$ cat config.mk
export PLATFORM = ihp-sg13g2
export DESIGN_NAME = mole_spawner
export DESIGN_NICKNAME = d
export VERILOG_FILES = /design/src/rtl/mole_spawner.sv
export SDC_FILE = /design/constraint.sdc
export NUM_CORES = 1
export LEC_CHECK = 0
export ABC_AREA = 1
export BUFFER_PORTS_ARGS = -buffer_cell sg13g2_buf_2
export CELL_PAD_IN_SITES_DETAIL_PLACEMENT = 0
export CELL_PAD_IN_SITES_GLOBAL_PLACEMENT = 1
export CORE_MARGIN = 20
export CORE_UTILIZATION = 42
export CTS_CLUSTER_SIZE = 6
export DETAILED_ROUTE_END_ITERATION = 10
export PLACE_DENSITY = 0.94
export SKIP_LAST_GASP = 1
export SYNTH_ARGS = -nofsm -noshare
export SYNTH_HDL_FRONTEND = slang
export SYNTH_SLANG_ARGS = --single-unit
$ cat constraint.sdc
create_clock -name clk -period 1.56 [get_ports clk]
set_input_delay 0.234 -clock clk [delete_from_list [all_inputs] [get_ports clk]]
set_output_delay 0.234 -clock clk [all_outputs]
set_load 0.005 [all_outputs]
$ cat src/rtl/mole_spawner.sv
// Whack-a-mole spawner: raises one mole at a time from a random hole, times its
// up-window and scores hits (new rising presses on the raised hole) and misses.
module mole_spawner #(
  parameter int unsigned MIN_GAP    = 8,
  parameter int unsigned MIN_UP     = 16,
  parameter int unsigned COOL_TICKS = 4
) (
  input  logic        clk,
  input  logic        reset,
  input  logic        enable,
  input  logic        tick,
  input  logic [15:0] rnd,
  input  logic [7:0]  hit,
  output logic [7:0]  mole,
  output logic        hit_pulse,
  output logic        miss_pulse,
  output logic [7:0]  hit_count,
  output logic [7:0]  miss_count,
  output logic [1:0]  state
);

  typedef enum logic [1:0] {
    IDLE = 2'd0,
    GAP  = 2'd1,
    UP   = 2'd2,
    COOL = 2'd3
  } state_e;

  state_e     state_q, state_d;
  logic [7:0] timer_q, timer_d;
  logic [7:0] hit_q;
  logic [2:0] last_hole_q, last_hole_d;
  logic       last_valid_q, last_valid_d;
  logic       hit_pulse_d, miss_pulse_d;
  logic       hit_inc, miss_inc;

  logic [7:0] press;
  logic       expired;
  logic [7:0] gap_load;
  logic [7:0] up_load;
  logic [2:0] cand;
  logic [2:0] sel_hole;

  // Bits of the random word that no decision depends on.
  logic unused_rnd;
  assign unused_rnd = ^{rnd[11:9], rnd[3]};

  assign press    = hit & ~hit_q;
  assign expired  = tick && (timer_q == 8'd0);
  assign gap_load = 8'(MIN_GAP) + {4'd0, rnd[15:12]};
  assign up_load  = 8'(MIN_UP) + {3'd0, rnd[8:4]};
  assign cand     = rnd[2:0];
  // Never show the same hole twice in a row; the 3-bit add wraps 7 to 0.
  assign sel_hole = (last_valid_q && (cand == last_hole_q)) ? cand + 3'd1 : cand;

  // NOTE: every signal assigned here gets a default first, so no path can infer a latch.
  always_comb begin
    state_d      = state_q;
    timer_d      = timer_q;
    last_hole_d  = last_hole_q;
    last_valid_d = last_valid_q;
    hit_pulse_d  = 1'b0;
    miss_pulse_d = 1'b0;
    hit_inc      = 1'b0;
    miss_inc     = 1'b0;

    if (!enable) begin
      state_d      = IDLE;
      timer_d      = 8'd0;
      last_valid_d = 1'b0;
    end else begin
      case (state_q)
        IDLE: begin
          state_d = GAP;
          timer_d = gap_load;
        end
        GAP: begin
          if (expired) begin
            state_d      = UP;
            timer_d      = up_load;
            last_hole_d  = sel_hole;
            last_valid_d = 1'b1;
          end else if (tick) begin
            timer_d = timer_q - 8'd1;
          end
        end
        UP: begin
          // A press wins over a simultaneous timeout.
          if (press[last_hole_q]) begin
            state_d     = COOL;
            timer_d     = 8'(COOL_TICKS);
            hit_pulse_d = 1'b1;
            hit_inc     = 1'b1;
          end else if (expired) begin
            state_d      = COOL;
            timer_d      = 8'(COOL_TICKS);
            miss_pulse_d = 1'b1;
            miss_inc     = 1'b1;
          end else if (tick) begin
            timer_d = timer_q - 8'd1;
          end
        end
        COOL: begin
          if (expired) begin
            state_d = GAP;
            timer_d = gap_load;
          end else if (tick) begin
            timer_d = timer_q - 8'd1;
          end
        end
        default: begin
          state_d = IDLE;
          timer_d = 8'd0;
        end
      endcase
    end
  end

  // NOTE: sequential state uses non-blocking assignments only, so every register
  // samples the pre-edge values regardless of statement order.
  always_ff @(posedge clk or negedge reset) begin
    if (!reset) begin
      state_q      <= IDLE;
      timer_q      <= 8'd0;
      hit_q        <= 8'd0;
      last_hole_q  <= 3'd0;
      last_valid_q <= 1'b0;
      hit_pulse    <= 1'b0;
      miss_pulse   <= 1'b0;
      hit_count    <= 8'd0;
      miss_count   <= 8'd0;
    end else begin
      state_q      <= state_d;
      timer_q      <= timer_d;
      hit_q        <= hit;
      last_hole_q  <= last_hole_d;
      last_valid_q <= last_valid_d;
      hit_pulse    <= hit_pulse_d;
      miss_pulse   <= miss_pulse_d;
      if (hit_inc && (hit_count != 8'hFF)) begin
        hit_count <= hit_count + 8'd1;
      end
      if (miss_inc && (miss_count != 8'hFF)) begin
        miss_count <= miss_count + 8'd1;
      end
    end
  end

  // Decoded from the state register so an asynchronous reset drops the mole at once.
  always_comb begin
    mole = 8'd0;
    if (state_q == UP) begin
      mole[last_hole_q] = 1'b1;
    end
  end

  assign state = state_q;

endmodule
==> results of run 1 <==
## cell type report
class / instances / area [um^2]
Clock buffer: 9 / 131
Fill cell: 502 / 4070
Inverter: 23 / 131
Multi-Input combinational cell: 168 / 1590
Sequential cell: 40 / 1960
Timing Repair Buffer: 70 / 604
## flip-flops by register name, indices dropped and copies added (netlist names)
register,cells
hit_q,8
miss_count,8
timer_q,8
hit_count,8
last_hole_q,3
state,2
last_valid_q,1
hit_pulse,1
miss_pulse,1
## power by group through the flow
stage | combinational, W | clock (W) | sequential, W
floorplan | 0.000506 | 0 | 0.00178
global placement | 0.000784 | 0 | 0.00179
detailed placement | 0.000802 | 0 | 0.00179
CTS | 0.000810 | 0.000448 | 0.00178
global route | 0.000903 | 0.000483 | 0.00179
finish | 0.000800 | 0.000432 | 0.00178
## layer usage
| metal | track usage (%) | wire length, um | share of wire (%) |
|---|---|---|---|
| Metal2 | 14.8 | 3980 | 58 |
| Metal3 | 8.05 | 2730 | 40 |
| Metal4 | 0 | 174 | 2.5 |
| Metal5 | 0 | 1 | 0.015 |
## metrics by stage
stage	setup WS [ps]	utilization, %	hold WS (ps)	instance area, um^2
after floorplan	164	-	266	3710
after global placement	112	50.5	281	4290
after detailed placement	79.6	50.5	293	4290
after CTS	190	52.1	87.3	4420
after global routing	50.1	52.1	73.7	4420
final	190	52.1	97.5	4420
## cells by family (layout without fill, tap and decap cells)
logic type | after synthesis | count (layout)
flip-flops | 40 | 40
XOR/XNOR | 18 | 18
AO/OA/AOI/OAI | 32 | 32
buffers and inverters | 25 | 102
AND/OR/NAND/NOR | 118 | 118
## worst paths after layout
check / cells past startpoint / slack [ps] / to
max: 9 / 190 / timer_q[4]
min: 1 / 100 / hit_q[3]
max reg2reg: 9 / 190 / timer_q[4]
min reg2reg: 1 / 300 / hit_count[7]
max in group asynchronous: 3 / 950 / hit_count[2]
min in group asynchronous: 1 / 240 / last_hole_q[0]
## worst max-delay path: cells and delay by family (launching register included)
family	cells	cell delay, ps
buffers and inverters	1	150
flip-flops	1	200
AND/OR/NAND/NOR	8	910
## cells in the final DEF, fill, tap and decap left out
master,netlist,routed
nand2_1,44,44
nor2b_1,5,5
or2_1,1,1
inv_4,1,1
buf_2,0,53
dfrbpq_1,40,40
a21oi_1,13,13
a21o_1,3,3
buf_1,1,17
nor3_2,4,4
nand2b_1,5,5
nand3b_1,11,11
o21ai_1,15,15
nand2_2,2,2
xnor2_1,14,14
nand3_1,14,14
nand4_1,5,5
and2_1,2,2
a22oi_1,1,1
nor3_1,2,2
xor2_1,4,4
inv_1,22,22
nor2_1,23,23
buf_4,1,9
## Yosys cell counts (all sizes together)
cell type / count
nand3: 14
and2: 2
dfrbpq: 40
a21o: 3
a21oi: 13
nand2b: 5
nand3b: 11
nor3: 6
or2: 1
xnor2: 14
nand4: 5
xor2: 4
nor2: 23
o21ai: 15
nand2: 46
nor2b: 5
a22oi: 1
inv: 23
buf: 2
==> out/qor.csv, run 1 <==
metric,value,unit
status,"finished, final reports clean",
layout-drive-gt1-share,22.3,%
layout.nets,340,
finalPower,0.00301,W
cts_resized,0,
crit_top_cell,nor3_2,
first_pass_iters,4,
synth_mux_area_share,0,%
critPathArrivalTime,1480,ps
slew_headroom,91.2,%
cp_slowest_cell,dfrbpq_1,
die_h,134,um
synth.avg_cell_area,15.9,um^2
finalHoldViolations,0,
layout_min_cycle_time,1370,ps
p_int,0.00220,W
crit_type,reg2reg,
path_max_fanout,6,
worstPathRequired,1670,ps
hold_path_class,in2reg,
clockBufferDepth,2,
yosys_warnings,1,
core_area,0.00849,mm^2
grt_pass1_vias,1722,
ys_seq_area_share,52.9,%
critPathMaxStageDelay,200,ps
ios,56,
cp-startpoint,timer_q[0],
cts.clk_slew.worst_paths,40,ps
synth_cell_types,23,
place.gp.congestion,0.498,
endpoint_kind,flop,
synth_comb_area_leader,simple AND/OR/NAND/NOR gates,
synth_top_area_share,52.9,%
die_w,134,um
cts-buffers-inserted,9,
holdBufCountCts,0,
synth-compound-area-share,8.17,%
num_tap_cells,0,
synthSimpleGateAreaFrac,27.8,%
syn_area,0.00371,mm^2
p_comb_share,26.6,%
root_buffer,buf_4,
path_cells,nor3_2 -> nand4_1 -> nor3_2 -> nand2_2 -> buf_1 -> nand2_1 -> nand3_1 -> nor2b_1 -> nor2_1,
synth.net_count,261,
synthTopCellsByArea,"dfrbpq_1 53%, nand2_1 8.6%, xnor2_1 5.5%",
setup.worst_path.start_class,flop,
pwr-share-clk,14.3,%
rsz0062_at_grt,false,
drt_iter0_drc,42,
min_from,hit[3],
cts.sinks,40,
antenna_left,0,
p_seq_share,59.1,%
p_sw,0.000806,W
initial_utilization,43.7,%
synth_xor_area_share,7.05,%
drc,0,
reg2reg_from,timer_q[0],
power_density,681,mW/mm^2
p_sw_share,26.8,%
antenna_found_initial,0,
fin_skew,2.93,ps
fin_cells,310,
drv_fanout,0,
grt_pass1_wl,10500,um
place_hpwl,5550,um
syn2layout_area_growth,19.2,%
wl_per_cell,22.2,um
finalSetupViolCount,0,
place_inst,301,
post_drt_via_cell_ratio,5.42,
vias,1680,
fmax,730,MHz
clock_latency,230,ps
rows,24,
io_buffers,51,
grt_max_degree,9,
worst_pin_slew,221,ps
die-area,0.0179,mm^2
cts_setup_buffers,0,
vdd.ir_drop.worst,10700,uV
wl,6890,um
cts_tree,built,
fin_crit_sh,87.8,%
p_leak,272,nW
htreeDepth,3,
setup-tns-final,0,ps
diodes,0,
yosys.area.top_type,dfrbpq_1,
syn_inst,233,
drv_cap,0,
grtUsageTotal,5.50,%
overflow,0,
ys_ff_latch,40,
slew_viol_final,0,
No activity file was read; power rests on OpenSTA's default activity.
==> run 2, diff against run 1 <==
--- a/config.mk
+++ b/config.mk
@@ -13,6 +13,7 @@
 export CORE_UTILIZATION = 42
 export CTS_CLUSTER_SIZE = 6
 export DETAILED_ROUTE_END_ITERATION = 10
+export MAX_ROUTING_LAYER = Metal4
 export PLACE_DENSITY = 0.94
 export SKIP_LAST_GASP = 1
 export SYNTH_ARGS = -nofsm -noshare
==> out/qor.csv, run 2 (synthesis gave the netlist of run 1 again) <==
metric,value,unit,change
cts.clk_slew.worst_paths,40,ps,about the same
hold_path_class,in2reg,,
overflow,0,,unchanged
root_buffer,buf_4,,
rows,24,,unchanged
place.gp.congestion,0.614,,+23%
slew_headroom,91.2,%,about the same
fillers,502,,unchanged
ios,56,,unchanged
drc,0,,unchanged
worstHoldEndpoint,hit_q[3],,
reg2regPathDepth,9,,unchanged
antenna_found_initial,0,,unchanged
clockBufferDepth,2,,unchanged
p_leak,272,nW,unchanged
cts_setup_buffers,0,,unchanged
worst_pin_slew,221,ps,-0.346 ps
place_hpwl,5550,um,unchanged
r2r_slack,180,ps,about the same
layout.nets,340,,unchanged
diodes,0,,unchanged
grt_pass1_wl,10600,um,+0.28%
holdBufCountCts,0,,unchanged
drt_iter0_drc,60,,+43%
finalHoldViolations,0,,unchanged
die_h,134,um,unchanged
cts_tree,built,,
drv_fanout,0,,unchanged
crit_type,reg2reg,,
grt_pass1_vias,1730,,+0.46%
wl_per_cell,22.3,um,+0.26%
setup-tns-final,0,ps,unchanged
die_w,134,um,unchanged
status,"finished, final reports clean",,
min_from,hit[3],,
worst_r2r_endpoint,timer_q[4],,
layout_common_cells,"53 x buf_2, 44 x nand2_1, 40 x dfrbpq_1",,
wl,6900,um,+0.26%
setup.worst_path.start_class,flop,,
finalSetupViolCount,0,,unchanged
endpoint_kind,flop,,
hold_depth,1,,unchanged
grtUsageTotal,7.68,%,+2.2 points
cts-buffers-inserted,9,,unchanged
final_core_util,52.1,%,unchanged
grt_max_degree,9,,unchanged
critPathArrivalTime,1490,ps,about the same
dr_wl_metal3,2750,um,+0.70%
first_pass_iters,4,,unchanged
layout_min_cycle_time,1380,ps,+7.66 ps
vias,1679,,-0.060%
die-area,0.0179,mm^2,unchanged
drv_cap,0,,unchanged
num_tap_cells,0,,unchanged
antenna_left,0,,unchanged
path_max_fanout,6,,unchanged
layout-drive-gt1-share,22.3,%,unchanged
reg2reg_from,timer_q[0],,
fin_skew,3.85,ps,+0.916 ps
htreeDepth,3,,unchanged
worstPathRequired,1670,ps,about the same
fin_crit_sh,88.3,%,+0.49 points
final_common_cell,buf_2,,
cts_resized,0,,unchanged
wl_metal4,91,um,-48%
metal2Wirelength,4070,um,+2.1%
vdd.ir_drop.worst,10700,uV,+0.34%
io_buffers,51,,unchanged
slew_viol_final,0,,unchanged
post_drt_via_cell_ratio,5.42,,about the same
initial_utilization,43.7,%,unchanged
cts.sinks,40,,unchanged
clock_latency,230,ps,about the same
fmax,726,MHz,-0.56%
core_area,0.00849,mm^2,unchanged
syn2layout_area_growth,19.2,%,unchanged
power_density,682,mW/mm^2,+0.12%
rsz0062_at_grt,false,,
==> run 2: cell counts in the layout (fill, tap and decap cells not counted) <==
No cell type changed its count.
==> run 2: area by class of cell <==
cell class / instances / area (um^2) / share of cell area [%]
clock buffers: 9 / 131 / 2.96
inverters: 23 / 131 / 2.96
multi-input cells: 168 / 1590 / 36.1
flip-flops and latches: 40 / 1960 / 44.3
repair buffers: 70 / 604 / 13.7
==> run 2: stage by stage <==
step / hold slack [ps] / worst slack (ps) / total power, W / std cells / cell area [um^2]
floorplan: 266 / 164 / 0.00229 / 233 / 3710
global route: 73.7 / 50.1 / 0.00318 / 310 / 4420
CTS: 87.3 / 190 / 0.00304 / 310 / 4420
global placement: 281 / 112 / 0.00257 / 301 / 4290
detailed placement: 293 / 79.6 / 0.00260 / 301 / 4290
finish: 98.5 / 182 / 0.00301 / 310 / 4420
==> run 2: layer usage <==
metal,vias to the layer above,share of wire (%),global-route usage [%]
Metal5,-,0,-
Metal4,0,1.3,0
Metal3,18,40,8.03
Metal2,708,59,14.9
Metal1,953,-,-
==> run 2: worst max-delay path by stage <==
| stage | from | end | slack, ps | cells past startpoint |
|---|---|---|---|---|
| 2_1_floorplan | tick | miss_count[0] | 160 | 9 |
| 3_3_place_gp | tick | timer_q[4] | 110 | 11 |
| 3_5_place_dp | tick | timer_q[4] | 80 | 11 |
| 4_1_cts | timer_q[0] | timer_q[4] | 190 | 9 |
| 5_1_grt | timer_q[0] | timer_q[2] | 50 | 9 |
| 6_report | timer_q[0] | timer_q[4] | 180 | 9 |
==> run 2: where the power goes <==
group	total [W]	internal, W	switching [W]
sequential	0.00178	0.00166	0.000116
clock	0.000432	0.000211	0.000220
combinational	0.000803	0.000330	0.000474
total	0.00301	0.00220	0.000810
==> run 2: worst max-delay path: stages, from the launching register on <==
cell and delay, ps:
dfrbpq_1 200, nor3_2 110, nand4_1 170, nor3_2 160, nand2_2 130, buf_1 150
nand2_1 120, nand3_1 90, nor2b_1 90, nor2_1 40
==> run 3, diff against run 2 <==
--- a/config.mk
+++ b/config.mk
@@ -14,7 +14,7 @@
 export CTS_CLUSTER_SIZE = 6
 export DETAILED_ROUTE_END_ITERATION = 10
 export MAX_ROUTING_LAYER = Metal4
-export PLACE_DENSITY = 0.94
+export PLACE_DENSITY_LB_ADDON = 0.05
 export SKIP_LAST_GASP = 1
 export SYNTH_ARGS = -nofsm -noshare
 export SYNTH_HDL_FRONTEND = slang
==> out/qor.csv, run 3 (synthesis gave the netlist of run 1 again) <==
metric,value,unit,change
status,"finished, final reports clean",,
fin_crit_sh,86.9,%,-1.4 points
setup-tns-final,0,ps,unchanged
p_int,0.00220,W,about the same
grt_pass1_wl,10800,um,+2.3%
initial_utilization,43.7,%,unchanged
clockBufferDepth,2,,unchanged
crit_type,reg2reg,,
pwr-share-clk,14.4,%,about the same
drv_cap,0,,unchanged
wl,7050,um,+2.2%
cts.clk_slew.worst_paths,40,ps,about the same
root_buffer,buf_4,,
rsz0062_at_grt,false,,
path_max_fanout,8,,+2
drt_iter0_drc,44,,-27%
p_sw_share,27.0,%,+0.14 points
drc,0,,unchanged
fmax,737,MHz,+1.6%
setup.worst_path.start_class,flop,,
cts_tree,built,,
worstPathRequired,1660,ps,about the same
grt_max_degree,9,,unchanged
vdd.ir_drop.worst,8640,uV,-20%
crit_top_cell,nor3_2,,
finalSetupViolCount,0,,unchanged
core_area,0.00849,mm^2,unchanged
fin_skew,3.93,ps,+0.0802 ps
layout-drive-gt1-share,22.0,%,-0.25 points
p_sw,0.000815,W,+0.65%
place.gp.congestion,0.659,,+7.2%
holdBufCountCts,0,,unchanged
layout.nets,339,,-0.29%
htreeDepth,3,,unchanged
io_buffers,51,,unchanged
layout_common_cells,"52 x buf_2, 44 x nand2_1, 40 x dfrbpq_1",,
cp_slowest_cell,nor3_2,,
crit_buf_inv,0,,-1
grt_pass1_vias,1799,,+4.0%
critPathArrivalTime,1460,ps,-30 ps
drv_fanout,0,,unchanged
slew_headroom,89.3,%,-1.9 points
endpoint_kind,flop,,
hold_path_class,in2reg,,
cts_resized,0,,unchanged
cts_setup_buffers,0,,unchanged
die-area,0.0179,mm^2,unchanged
place_hpwl,5740,um,+3.5%
slew_viol_final,0,,unchanged
critPathMaxStageDelay,240,ps,+40 ps
path_cells,nor3_2 -> nand4_1 -> nor3_2 -> nand2_2 -> nor3_2 -> nand3b_1 -> o21ai_1,,
cts-buffers-inserted,9,,unchanged
place_area,0.00428,mm^2,-0.21%
post_drt_via_cell_ratio,5.49,,+1.3%
overflow,0,,unchanged
die_w,134,um,unchanged
die_h,134,um,unchanged
power_density,684,mW/mm^2,+0.35%
vias,1695,,+0.95%
diodes,0,,unchanged
wl_per_cell,22.8,um,+2.5%
fin_cells,309,,-0.32%
syn2layout_area_growth,19.0,%,
p_seq_share,58.9,%,about the same
antenna_found_initial,0,,unchanged
clock_latency,230,ps,about the same
cts.sinks,40,,unchanged
layout_min_cycle_time,1360,ps,-21.7 ps
first_pass_iters,4,,unchanged
finalHoldViolations,0,,unchanged
grtUsageTotal,7.88,%,+0.21 points
final_area,0.00441,mm^2,-0.21%
worst_pin_slew,269,ps,+48.1 ps
antenna_left,0,,unchanged
p_leak,270,nW,-0.64%
num_tap_cells,0,,unchanged
ios,56,,unchanged
cp_top_family,simple AND/OR/NAND/NOR gates,,
rows,24,,unchanged
finalPower,0.00302,W,+0.14%
place_inst,300,,-0.33%
p_comb_share,26.7,%,about the same
final_common_cell,buf_2,,
==> run 3: changes by cell type in the layout (fill, tap and decap cells not counted) <==
cell and change:
buf_2 -1
==> run 3: layout make-up <==
type	instances	area, um^2
timing repair buffer	69	595
inverter	23	131
multi-input combinational	168	1590
sequential	40	1960
fill	519	4080
clock buffer	9	131
==> run 3: routing by layer <==
metal   vias up  track usage [%]  routed length [um]
Metal5        -                -                   0
Metal1      951                -                   -
Metal2      738             13.6                3650
Metal4        0                0                  20
Metal3        6             9.51                3380
==> run 3: through the flow <==
stage | hold slack (ps) | worst slack [ps] | utilization, %
2_1_floorplan | 266 | 164 | -
3_3_place_gp | 281 | 106 | 50.4
3_5_place_dp | 286 | 93.2 | 50.4
4_1_cts | 88.7 | 173 | 51.9
5_1_grt | 74.4 | 50.2 | 51.9
6_report | 96.1 | 204 | 51.9
==> run 3: path summary, 6_finish.rpt <==
kind                       slack, ps  depth (start not counted)        endpoint    startpoint
setup reg to reg                 200                          7  last_hole_q[0]    timer_q[0]
max in group asynchronous        910                          3      timer_q[7]         reset
setup / recovery                 200                          7  last_hole_q[0]    timer_q[0]
hold reg to reg                  290                          1    hit_count[1]  hit_count[1]
hold / removal                   100                          1        hit_q[6]        hit[6]
min in group asynchronous        250                          1    hit_count[3]         reset
==> run 3: power by group through the flow <==
stage	clock network, W	logic [W]	registers [W]
final	0.000435	0.000806	0.00178
after global routing	0.000484	0.000911	0.00180
after CTS	0.000448	0.000820	0.00178
after detailed placement	0	0.000814	0.00179
after global placement	0	0.000805	0.00180
after floorplan	0	0.000506	0.00178
